`config.mk`:
```
export PLATFORM = ihp-sg13g2
export DESIGN_NAME = amm_rr_arbiter
export DESIGN_NICKNAME = d
export VERILOG_FILES = /design/src/rtl/amm_rr_arbiter.sv
export SDC_FILE = /design/constraint.sdc
export NUM_CORES = 1
export LEC_CHECK = 0
export BUFFER_PORTS_ARGS = -buffer_cell sg13g2_buf_2
export CAP_MARGIN = 40
export CORE_MARGIN = 20
export CORE_UTILIZATION = 28
export CTS_CLUSTER_SIZE = 5
export DETAILED_ROUTE_END_ITERATION = 10
export PLACE_DENSITY = 0.82
export SETUP_SLACK_MARGIN = 0.15
export SLEW_MARGIN = 20
export SYNTH_ARGS = -nofsm -noshare
export SYNTH_HDL_FRONTEND = slang
export SYNTH_SLANG_ARGS = --single-unit
```
`constraint.sdc`:
```
create_clock -name clk -period 0.8 [get_ports clk]
set_input_delay 0.12 -clock clk [delete_from_list [all_inputs] [get_ports clk]]
set_output_delay 0.12 -clock clk [all_outputs]
set_load 0.005 [all_outputs]
```
`src/rtl/amm_rr_arbiter.sv`:
```
// Round-robin arbiter sharing one Avalon-MM slave among NUM_M single-beat masters; grant is registered one edge after request.
// Latency: request seen at edge N is driven on m_* from N+1; the granted master sees the slave's waitrequest, all others are held at 1.
module amm_rr_arbiter #(
  parameter int NUM_M = 2,
  parameter int AW    = 32,
  parameter int DW    = 32,
  localparam int BW   = DW / 8
) (
  input  logic                  clk,
  input  logic                  reset_n,
  input  logic [NUM_M*AW-1:0]   s_address,
  input  logic [NUM_M*BW-1:0]   s_byteenable,
  input  logic [NUM_M*DW-1:0]   s_writedata,
  input  logic [NUM_M-1:0]      s_read,
  input  logic [NUM_M-1:0]      s_write,
  output logic [NUM_M-1:0]      s_waitrequest,
  output logic [DW-1:0]         s_readdata,
  output logic [AW-1:0]         m_address,
  output logic [BW-1:0]         m_byteenable,
  output logic [DW-1:0]         m_writedata,
  output logic                  m_read,
  output logic                  m_write,
  input  logic                  m_waitrequest,
  input  logic [DW-1:0]         m_readdata,
  output logic [NUM_M-1:0]      grant
);

  localparam int IW = (NUM_M > 1) ? $clog2(NUM_M) : 1;

  typedef enum logic {IDLE = 1'b0, BUSY = 1'b1} state_e;

  state_e           state_q;
  logic [NUM_M-1:0] grant_q;
  logic [IW-1:0]    gidx_q;
  logic [IW-1:0]    ptr_q;

  logic [NUM_M-1:0] req;
  logic [IW-1:0]    gidx_d;
  logic [IW-1:0]    ptr_d;
  logic [IW-1:0]    hi_idx;
  logic [IW-1:0]    lo_idx;
  logic             hi_vld;
  logic             lo_vld;
  logic             busy;
  logic             g_rd;
  logic             g_wr;
  logic             done;
  logic             abandon;

  assign req = s_read | s_write;

  // lo_* is the lowest requester overall, hi_* the lowest at or above the pointer; hi wins, lo covers the wrap.
  always_comb begin
    hi_vld = 1'b0;
    lo_vld = 1'b0;
    hi_idx = '0;
    lo_idx = '0;
    for (int j = NUM_M - 1; j >= 0; j--) begin
      if (req[j]) begin
        lo_vld = 1'b1;
        lo_idx = IW'(j);
        if (IW'(j) >= ptr_q) begin
          hi_vld = 1'b1;
          hi_idx = IW'(j);
        end
      end
    end
  end

  assign gidx_d = hi_vld ? hi_idx : lo_idx;
  assign ptr_d  = (gidx_q == IW'(NUM_M - 1)) ? '0 : gidx_q + IW'(1);

  always_comb begin
    m_address    = '0;
    m_byteenable = '0;
    m_writedata  = '0;
    g_rd         = 1'b0;
    g_wr         = 1'b0;
    for (int j = 0; j < NUM_M; j++) begin
      if (gidx_q == IW'(j)) begin
        m_address    = s_address[j*AW +: AW];
        m_byteenable = s_byteenable[j*BW +: BW];
        m_writedata  = s_writedata[j*DW +: DW];
        g_rd         = s_read[j];
        g_wr         = s_write[j];
      end
    end
  end

  assign busy          = (state_q == BUSY);
  assign m_read        = busy & g_rd;
  assign m_write       = busy & g_wr & ~g_rd;
  assign s_readdata    = m_readdata;
  assign s_waitrequest = busy ? (~grant_q | {NUM_M{m_waitrequest}}) : '1;
  assign grant         = grant_q;

  assign done    = busy & (m_read | m_write) & ~m_waitrequest;
  assign abandon = busy & ~(g_rd | g_wr);

  always_ff @(posedge clk or negedge reset_n) begin
    if (!reset_n) begin
      state_q <= IDLE;
      grant_q <= '0;
      gidx_q  <= '0;
      ptr_q   <= '0;
    end else begin
      case (state_q)
        IDLE: begin
          if (lo_vld) begin
            state_q <= BUSY;
            gidx_q  <= gidx_d;
            grant_q <= NUM_M'(1) << gidx_d;
          end
        end
        BUSY: begin
          if (done || abandon) begin
            state_q <= IDLE;
            grant_q <= '0;
            ptr_q   <= ptr_d;
          end
        end
        default: begin
          state_q <= IDLE;
          grant_q <= '0;
        end
      endcase
    end
  end

endmodule

```
==> Word-level counts from Yosys, hierarchy flattened <==
Cells that the tools add are included.
{ "word_totals": {"register_bits": 5, "input_bits": 175, "out_inout_bits": 106, "wordCells": 49} }
{ "classes": {"addsub": 1, "n_lt_le_gt_ge": 1, "eq_ne": 2, "shifts": 1, "mux": 21, "n_bitwise": 15, "reduce_logical": 4} }
{ "ops": {"columns": ["op", "n"], "rows": [
  ["32-bit 2-to-1 mux", 2],
  ["1-bit 2-to-1 mux", 13],
  ["1-bit bitwise AND", 6],
  ["2-bit 2-to-1 mux", 3],
  ["2-bit AND reduction", 3],
  ["4-bit 2-to-1 mux", 1],
  ["1-bit NOT", 4],
  ["2-bit bitwise OR", 2],
  ["2-bit case mux with 2 select lines", 1],
  ["2-bit by 1-bit inequality test with 1-bit output (second input constant)", 1],
  ["2-bit inequality test (second input constant)", 1],
  ["2-bit NOT", 1],
  ["1-bit bitwise OR", 2],
  ["1-bit case mux with 2 select lines", 1],
  ["1-bit by 1-bit << shifter with 2-bit output (first input constant)", 1],
  ["1-bit adder (second input constant)", 1],
  ["1-bit >= comparator (first input constant)", 1],
  ["1-bit logical OR", 1]
]} }

==> Longest topological paths before layout <==
Gate-level depths: netlist of run 1.
{ "depth": {"ltp_word": 9, "ltp_mapped": 4, "ltp_nobuf": 4} }

==> Worst setup path before layout of run 1 <==
OpenSTA, ideal clock, no wires.
{ "synth_path": {"path_kind": "reg-to-output", "from": "reg gidx_q", "to": "out m_read", "t_arrival_ps": 555, "required_ps": 680, "path_slack_ps": 125, "stages_incl_launch_ff": 4, "path_buffers": 1, "path_cell_list": "dfrbpq_1 > buf_8 > mux2_2 > and2_1"} }
{ "synth_via": {"elab_chain_len": 2} }
{ "synth_lines": {"columns": ["item", "line", "text"], "rows": [
  ["from (decl)", "34", "logic [IW-1:0] gidx_q;"],
  ["from (signal assigned)", "111", "gidx_q <= gidx_d;"],
  ["1-bit 2-to-1 mux", "80", "if (gidx_q == IW'(j)) begin"],
  ["1-bit bitwise AND", "91", "assign m_read = busy & g_rd;"],
  ["to (decl)", "21", "output logic m_read,"]
]} }
Every way passes these cells.

==> Worst setup path after layout of run 1 <==
{ "layout_path": {"from": "reg gidx_q", "to": "out m_address[0]"} }
{ "layout_via": {"elab_chain_len": 1} }
{ "layout_lines": {"columns": ["item", "line", "text"], "rows": [
  ["32-bit 2-to-1 mux", "80", null],
  ["to (decl)", "18", "output logic [AW-1:0] m_address,"]
]} }
Every way passes these cells.

==> results of run 1 <==
## Yosys cell counts
library cell,instances,area [um2]
nor2_2,1,10.89
o21ai_1,9,81.65
nand2_1,5,36.29
nand3b_1,1,12.70
nand4_1,1,10.89
inv_1,3,16.33
buf_8,8,188.7
mux2_2,1,19.96
nand3_1,1,9.072
buf_2,1,9.072
and2_1,2,18.14
a22oi_1,3,32.55
nor2b_1,4,36.29
mux2_1,68,1234
buf_1,32,232.2
dfrbpq_1,5,244.9
nor2_1,4,29.03
## through the flow
step | total power, mW | setup slack (ps) | setup TNS (ps) | hold slack, ps
after CTS | 5.022 | -149.8 | -9288 | 170.7
final | 5.157 | -158.6 | -8877 | 175.8
after floorplan | 2.700 | 146.4 | 0 | 217.0
after global placement | 3.877 | -14.73 | -127.5 | 240.0
after global routing | 5.411 | -189.9 | -11250 | 181.7
after detailed placement | 3.931 | -51.58 | -479.8 | 240.0
## metal layers
| layer | global-route usage | part of all wire |
|---|---|---|
| Metal5 | 0 | 0 |
| Metal2 | 0.2006 | 0.52 |
| Metal3 | 0.1402 | 0.47 |
| Metal4 | 0.0005731 | 0.0060 |
## sequential cells by signal (all words and copies together) (netlist names)
register  count
grant         2
busy          1
gidx_q        1
ptr_q         1
## logic make-up after synthesis
kind of cell / after synthesis / share of synthesized area
AOI/OAI and AO/OA: 12 / 0.05138
buffers and inverters: 44 / 0.2008
and+or+nand+nor: 19 / 0.07347
DFF: 5 / 0.1102
muxes: 69 / 0.5641
## power by group through the flow
stage / logic, mW / clock network (mW) / registers [mW]
6_report: 4.35 / 0.209 / 0.593
2_1_floorplan: 2.14 / 0 / 0.557
4_1_cts: 4.21 / 0.215 / 0.596
3_5_place_dp: 3.33 / 0 / 0.598
5_1_grt: 4.58 / 0.225 / 0.607
3_3_place_gp: 3.29 / 0 / 0.592
## worst max-delay path, delay by kind of cell (launching register included)
kind	cells	cell delay (ps)
mux	1	170
buf+inv	3	290
flops	1	220
## timing repair
action,CTS,global route
setup endpoints to repair,77,77
pin swaps,3,1
setup buffers,8,0
gates resized for setup,34,4
endpoints found under the hold margin,0,0
cloned,0,0
## path summary, 6_finish.rpt
kind / from / endpoint / slack, ps
max: gidx_q / m_address[0] / -160
min: reset_n / busy / 180
max reg2reg: gidx_q / grant[0] / -20
min reg2reg: ptr_q / ptr_q / 320
max in group asynchronous: reset_n / grant[1] / 600
min in group clk: m_waitrequest / busy / 180
## placed cells by master, fill, tap and decap left out
| master | count |
|---|---|
| nor2_2 | 1 |
| nand2_1 | 5 |
| and2_1 | 2 |
| inv_1 | 4 |
| o21ai_1 | 9 |
| buf_1 | 7 |
| a22oi_1 | 3 |
| nor2b_1 | 3 |
| buf_2 | 217 |
| buf_4 | 3 |
| nor2b_2 | 1 |
| dfrbpq_1 | 3 |
| mux2_2 | 1 |
| nand4_1 | 1 |
| dfrbpq_2 | 2 |
| buf_8 | 11 |
| nand3_1 | 1 |
| buf_16 | 7 |
| nor2_1 | 4 |
| mux2_1 | 68 |
| nand3b_1 | 1 |
## cell type report
| cell class | instances | area share |
|---|---|---|
| clock inverters | 1 | 0.001224 |
| multi-input cells | 100 | 0.3453 |
| inverters | 3 | 0.003673 |
| repair buffers | 242 | 0.5841 |
| clock buffers | 3 | 0.009796 |
| flip-flops and latches | 5 | 0.05592 |
==> results.md, run 1 <==
- The run finished, with violations left.
- The final reports fail on negative setup slack.
- The setup slack after layout is -158.6 ps.
- After synthesis the cells add up to 2223 um2.
- The startpoint-to-endpoint class of the critical path is reg -> out.
- The number of antenna violations at the first check in global routing is 0.
- The number of design rule violations left after detail routing is 0.
- For this run, the number of Yosys warnings is 1.
- The power density of the placed cells is 1160 nW/um2.
- The total of flip-flops plus latches after synthesis is 5.
- The mean routed wirelength per cell is 32.53 um.
- At the pin with the least slew margin, the transition time is 153.4 ps.
- Fill cells in the final layout number 391.
- The count of buffers added on input and output ports is 216.
- The slowest stage of the critical path belongs to the cell dfrbpq_2.
- Data on the critical path is required at its endpoint by 680 ps.
- Of the synthesized area, sequential elements account for 0.1102.
- Walking the worst path, the cells encountered are buf_8, buf_16, mux2_1, buf_2.
- STA classifies the critical path startpoint as a register.
- The number of iterations in the first detailed-routing pass is 4.
- The path category of the worst min-delay check is in -> async.
- The leakage power total is 233.0 nW.
- The max-cap check violation count is 0.
- The Metal2 layer wirelength in the final routing is 5.989 mm.
- After synthesis, the netlist uses 17 different library cells.
- The number of max-slew violations in the final report is 0.
- The detail route stage leaves a number of antenna-violating nets equal to 0.
- Along the worst path, the maximum fanout reaches 8.
- The combined global-route utilization of all metal layers is 0.08360.
- The vertical die dimension is 129.1 um.
- The I/O pin count is 281.
- At the worst endpoint, the arrival time is 840 ps.
- The vias after detailed routing is 1722.
- The post-route clock period utilization is 1.198.
- The number of buffers created by CTS is 3.
- The sequential cell area is 248.6 um2.
- The tightest slew margin relative to the limit is 0.9388.
- The worst ir drop on vdd is 0.01105 V.
- The top achievable clock speed is 1043 MHz.
- The number of rows created at floorplan is 22.
- After legalization and detailed placement, the total HPWL measured 10.45 mm.
- The first-pass GRT wire length is 14.67 mm.
- In this run the deepest clock path goes through 2 buffers.
- The combinational share of power is 0.844.
- The count of final setup violators is 71.
- Of the cells placed in the final design, the portion with a size suffix greater than 1 is 0.6864.
- Internal power comes to 3.612 mW.
- The count of placed standard cells including taps is 342.
- The count of endpoints failing hold in the final timing report is 0.
- 0 antenna diodes ended up in the layout.
- Summing all multi-input logic gate instances after layout gives 1535 um2.
- The Metal4 wirelength from detailed routing is 69 um.
- The pin count of the biggest net entering global routing is 9.
- The placeable core region is 7385 um2.
- After clock tree synthesis, the clock-pin slew on the worst setup and hold paths is 30 ps.
- After the first detailed-routing iteration, the DRC count stood at 77.
- The cell count of the worst reg-to-reg path is 6.
- The share of total power dissipated in sequential elements is 0.115.
- The sum of overflow across all layers after global routing is 0.
- Dividing the synthesized area by the synthesized cell count gives 14.92 um2.
- For this design, the CTS-stage hold fixing added 0 buffers.
- The die covers 16670 um2.
- Detailed routing placed a total of 5.457 mm of wire on Metal3.
- The post-placement cell area is 3974 um2.
- The smallest clock period supported by the final layout is computed as 958.6 ps.
- Setup repair after global routing could not meet its margin everywhere.
- When the netlist entered floorplanning its net count stood at 324.
- The analysis attributes to net switching a power of 1.545 mW.
- The end-of-flow core utilization is 0.6020.
- The cell at the root of the clock tree is buf_4.
- STA classifies the critical path endpoint as an output port.
- The setup skew after layout is 1.195 ps.
- Of the total power, the share spent switching nets is 0.2996.
- The max-fanout violation count was 0.
- The share of total power dissipated in the clock network is 0.041.
- For this design, the sink count on the clock tree is 5.
- The finished cells cover 4445 um2.
- The number of vias per cell is 4.864.
- In this design, the stage delay of the slowest critical-path cell is 220 ps.
- The final layout contains routed wiring with a total length of 11.52 mm.
- During tapcell insertion the tool placed 0 well taps.
- TritonCTS built the clock tree.
- Synthesis produced 149 cells.
- Clock latency on the worst-skew pair, taken at its later pin, is 160 ps.
- CTS built an H-tree with a depth of 1.
- The die is 129.1 um wide.
- The finished layout holds 354 standard cells, fillers aside.
- The relative area change from synthesis to final layout is 100.0%.
- The net count of the finished layout is 530.
- The via count of the first global-routing pass was 1711.
- For this configuration, the core starts out at a cell density of 0.3010.
- The final weighted congestion in routability-driven placement is 0.5712.
(Power assumes the default switching activity.)
==> run 2, diff against run 1 <==
--- a/config.mk
+++ b/config.mk
@@ -8,10 +8,12 @@
 export BUFFER_PORTS_ARGS = -buffer_cell sg13g2_buf_2
 export CAP_MARGIN = 40
 export CORE_MARGIN = 20
-export CORE_UTILIZATION = 28
+export CORE_UTILIZATION = 29
+export CTS_BUF_LIST = sg13g2_buf_8
+export CTS_CLUSTER_DIAMETER = 200
 export CTS_CLUSTER_SIZE = 5
 export DETAILED_ROUTE_END_ITERATION = 10
-export PLACE_DENSITY = 0.82
+export PLACE_DENSITY = 0.85
 export SETUP_SLACK_MARGIN = 0.15
 export SLEW_MARGIN = 20
 export SYNTH_ARGS = -nofsm -noshare
==> run 2 against run 1 <==
Net effect: clock power is 77% higher; largest power group unchanged; combinational power is 2% lower; global-route usage is 0.66 points higher; via count is 1.2% higher; cell count is 0.85% higher; power is 1.5% higher; sequential cell count stayed put; critical path type unchanged; clock skew hardly changed; first-iteration DRC count is 5.2% higher; critical endpoint is now m_address[30]; the run still ends with negative setup slack unresolved; register-to-register slack worse by 50 ps; worst setup slack better by 46 ps.
==> results.md, run 2 (synthesis results as in run 1) <==
- The run finished, with violations left.
- The final reports fail on negative setup slack.
- Walking the worst path, the cells encountered are buf_8, buf_2, mux2_1, buf_2.
- The die is 127.5 um wide.
- The number of clock sinks is 5.
- The net count of the finished layout is 533.
- The total wire length is 11.59 mm.
- The delay of the slowest cell on the worst path is 230 ps.
- In the routed design, unresolved DRC markers number 0.
- The number of antenna violations at the first check in global routing is 0.
- The count of buffers inserted at the top-level ports is 216.
- The number of inserted diodes is 0.
- The worst ir drop on vdd is 0.01483 V.
- The sum of overflow across all layers after global routing is 0.
- For this run, global-route usage on Metal2 was measured as 0.2215.
- The number of H-tree levels is 1.
- Once routing completed, OpenROAD measured the worst setup slack at -113.1 ps.
- Along the worst path, the maximum fanout reaches 7.
- The setup skew after layout is 1.401 ps.
- TritonCTS built the clock tree.
- The clock tree buffer depth is 2.
- The count of placed standard cells including taps is 342.
- The library cell used most frequently in the layout, excluding fill and tap cells, is buf_2.
- The final weighted congestion in routability-driven placement is 0.6189.
- The internal portion of the total power is 3.679 mW.
- In this run the remaining antenna-violating nets after routing total 0.
- The relative area change from synthesis to final layout is 100.2%.
- Final hold analysis gives a worst-case slack of 216.5 ps.
- The top achievable clock speed is 1095 MHz.
- The count of final setup violators is 73.
- In this run, the number of DRC markers left after iteration 0 of detailed routing was 81.
- The path category of the worst min-delay check is in -> async.
- The I/O pin count is 281.
- After the flow finishes, the layout carries non-filler instances totaling 357.
- The first-pass GRT wire length is 15.46 mm.
- The minimum clock period after layout is 913.1 ps.
- The post-route clock period utilization is 1.141.
- The flip-flop count of the largest register, all copies and words added is 2.
- After detailed routing, the average wire length per cell comes to 32.48 um.
- The setup TNS is -6876 ps.
- In the global route stage, Metal3 resource usage came out at 0.1482.
- Across the run, the number of max-cap violations was 0.
- The required time of the critical path is 680 ps.
- The startpoint-to-endpoint class of the critical path is reg -> out.
- The worst setup path is captured at an output port.
- In the final layout, the share of cells above drive strength 1 is 0.6891.
- Clock latency on the worst-skew pair, taken at its later pin, is 120 ps.
- Of the total power, combinational logic draws 0.814.
- In this run the static leakage power is 226.7 nW.
- Setup repair after global routing could not meet its margin everywhere.
- The count of endpoints failing hold in the final timing report was 0.
- The Metal3 wire length is 5.502 mm.
- The most prevalent standard cell on the critical path is buf_2.
- The clock share of power is 0.071.
- The number of max-slew violations in the final report is 0.
- The worst setup path is launched from a register.
- For this design the ratio of total power to cell area is 1176 nW/um2.
- In the routed layout, each cell is associated on average with a via count of 4.880.
- The pin count of the biggest net entering global routing is 9.
- The tightest slew margin relative to the limit is 0.9346.
- The sequential power share is 0.115.
- The number of clock buffers added by TritonCTS is 3.
- The tree is rooted in a buf_8.
- In the final routing, the length of wire on Metal2 measures 5.957 mm.
- The proportion of total power due to net switching is 0.2971.
- The top cell types in the final layout, fill and taps aside, are buf_2 (218), mux2_1 (68), buf_8 (18), o21ai_1 (9), buf_1 (8).
- The vertical die dimension is 127.5 um.
- Among all stages on the critical path, the largest delay is contributed by dfrbpq_2.
- The switching power of the nets is 1.556 mW.
- The first TritonRoute pass finished after 4 iterations.
- The max-fanout violation count is 0.
- The floorplan has 22 rows.
- The via count of the first global-routing pass is 1791.
- The Metal4 wirelength from detailed routing is 133 um.
- Clock-pin slew was measured on the worst setup and hold paths at 20 ps.
- The floorplan step defined a die boundary enclosing 16270 um2.
- The number of tap cells inserted is 0.
- For this run, global-route usage on Metal4 was measured as 0.
- The detailed placer's ending HPWL is 10.48 mm.
- In this run the most used layer during global routing was Metal2.
- Across every metal layer, demand over resource in global routing totals 0.09022.
- The placeable core region is 7265 um2.
- For the pin with the worst max-slew slack, the measured transition is 163.9 ps.
- The data arrival time of the critical path is 790 ps.
- Across all layers, the routed design uses 1742 vias.
- The initial utilization of the core area, before any placement, comes to 0.3059.
[run 2: changes by cell type in the layout (fill, tap and decap cells not counted), sizes merged]
cell,before,now
buf,245,248
[run 2: final cells by class]
type / instances / area (um2)
fillers: 385 / 2814
repair buffers: 245 / 2571
multi-input cells: 100 / 1539
flip-flops and latches: 5 / 248.6
clock buffers: 3 / 70.76
inverters: 3 / 16.33
clock inverters: 1 / 5.443
[run 2: routing by layer]
| layer | vias up | part of all wire |
|---|---|---|
| Metal1 | 916 | - |
| Metal2 | 802 | 0.51 |
| Metal3 | 24 | 0.47 |
| Metal4 | 0 | 0.011 |
| Metal5 | - | 0 |
[run 2: timing repair]
action / in CTS / in global routing
endpoints found under the setup margin: 76 / 77
pin swaps: 6 / 2
endpoints found under the hold margin: 0 / 0
setup buffers: 11 / 0
resized for setup: 16 / 9
hold buffers: 0 / 0
[run 2: power by group through the flow]
stage	combinational (mW)	sequential (mW)	clock, mW
after floorplan	2.14	0.557	0
after global placement	3.40	0.588	0
after detailed placement	3.46	0.595	0
after CTS	4.02	0.597	0.378
after global routing	4.49	0.618	0.396
final	4.26	0.603	0.370
[run 2: worst paths after layout]
path	cells after the start	slack [ps]	start	to
max reg2reg	6	-70	gidx_q	busy
min	1	220	reset_n	busy
min reg2reg	2	320	ptr_q	ptr_q
max	4	-110	gidx_q	m_address[30]
min in group clk	3	230	m_waitrequest	grant[0]
max in group asynchronous	1	560	reset_n	gidx_q
[run 2: per-stage QoR]
step	util	total power [mW]	worst slack, ps	area, um2
2_1_floorplan	-	2.700	146.4	2224
5_1_grt	0.6126	5.500	-160.4	4451
3_3_place_gp	0.5532	3.989	12.16	4019
6_report	0.6126	5.235	-113.1	4451
4_1_cts	0.5989	4.991	-125.1	4351
3_5_place_dp	0.5532	4.055	-0.9864	4019
[run 2: critical path, delay by kind of cell (launching register included)]
kind / cells / cell delay, ps
buffers and inverters: 3 / 290
flip-flops: 1 / 230
multiplexers: 1 / 160
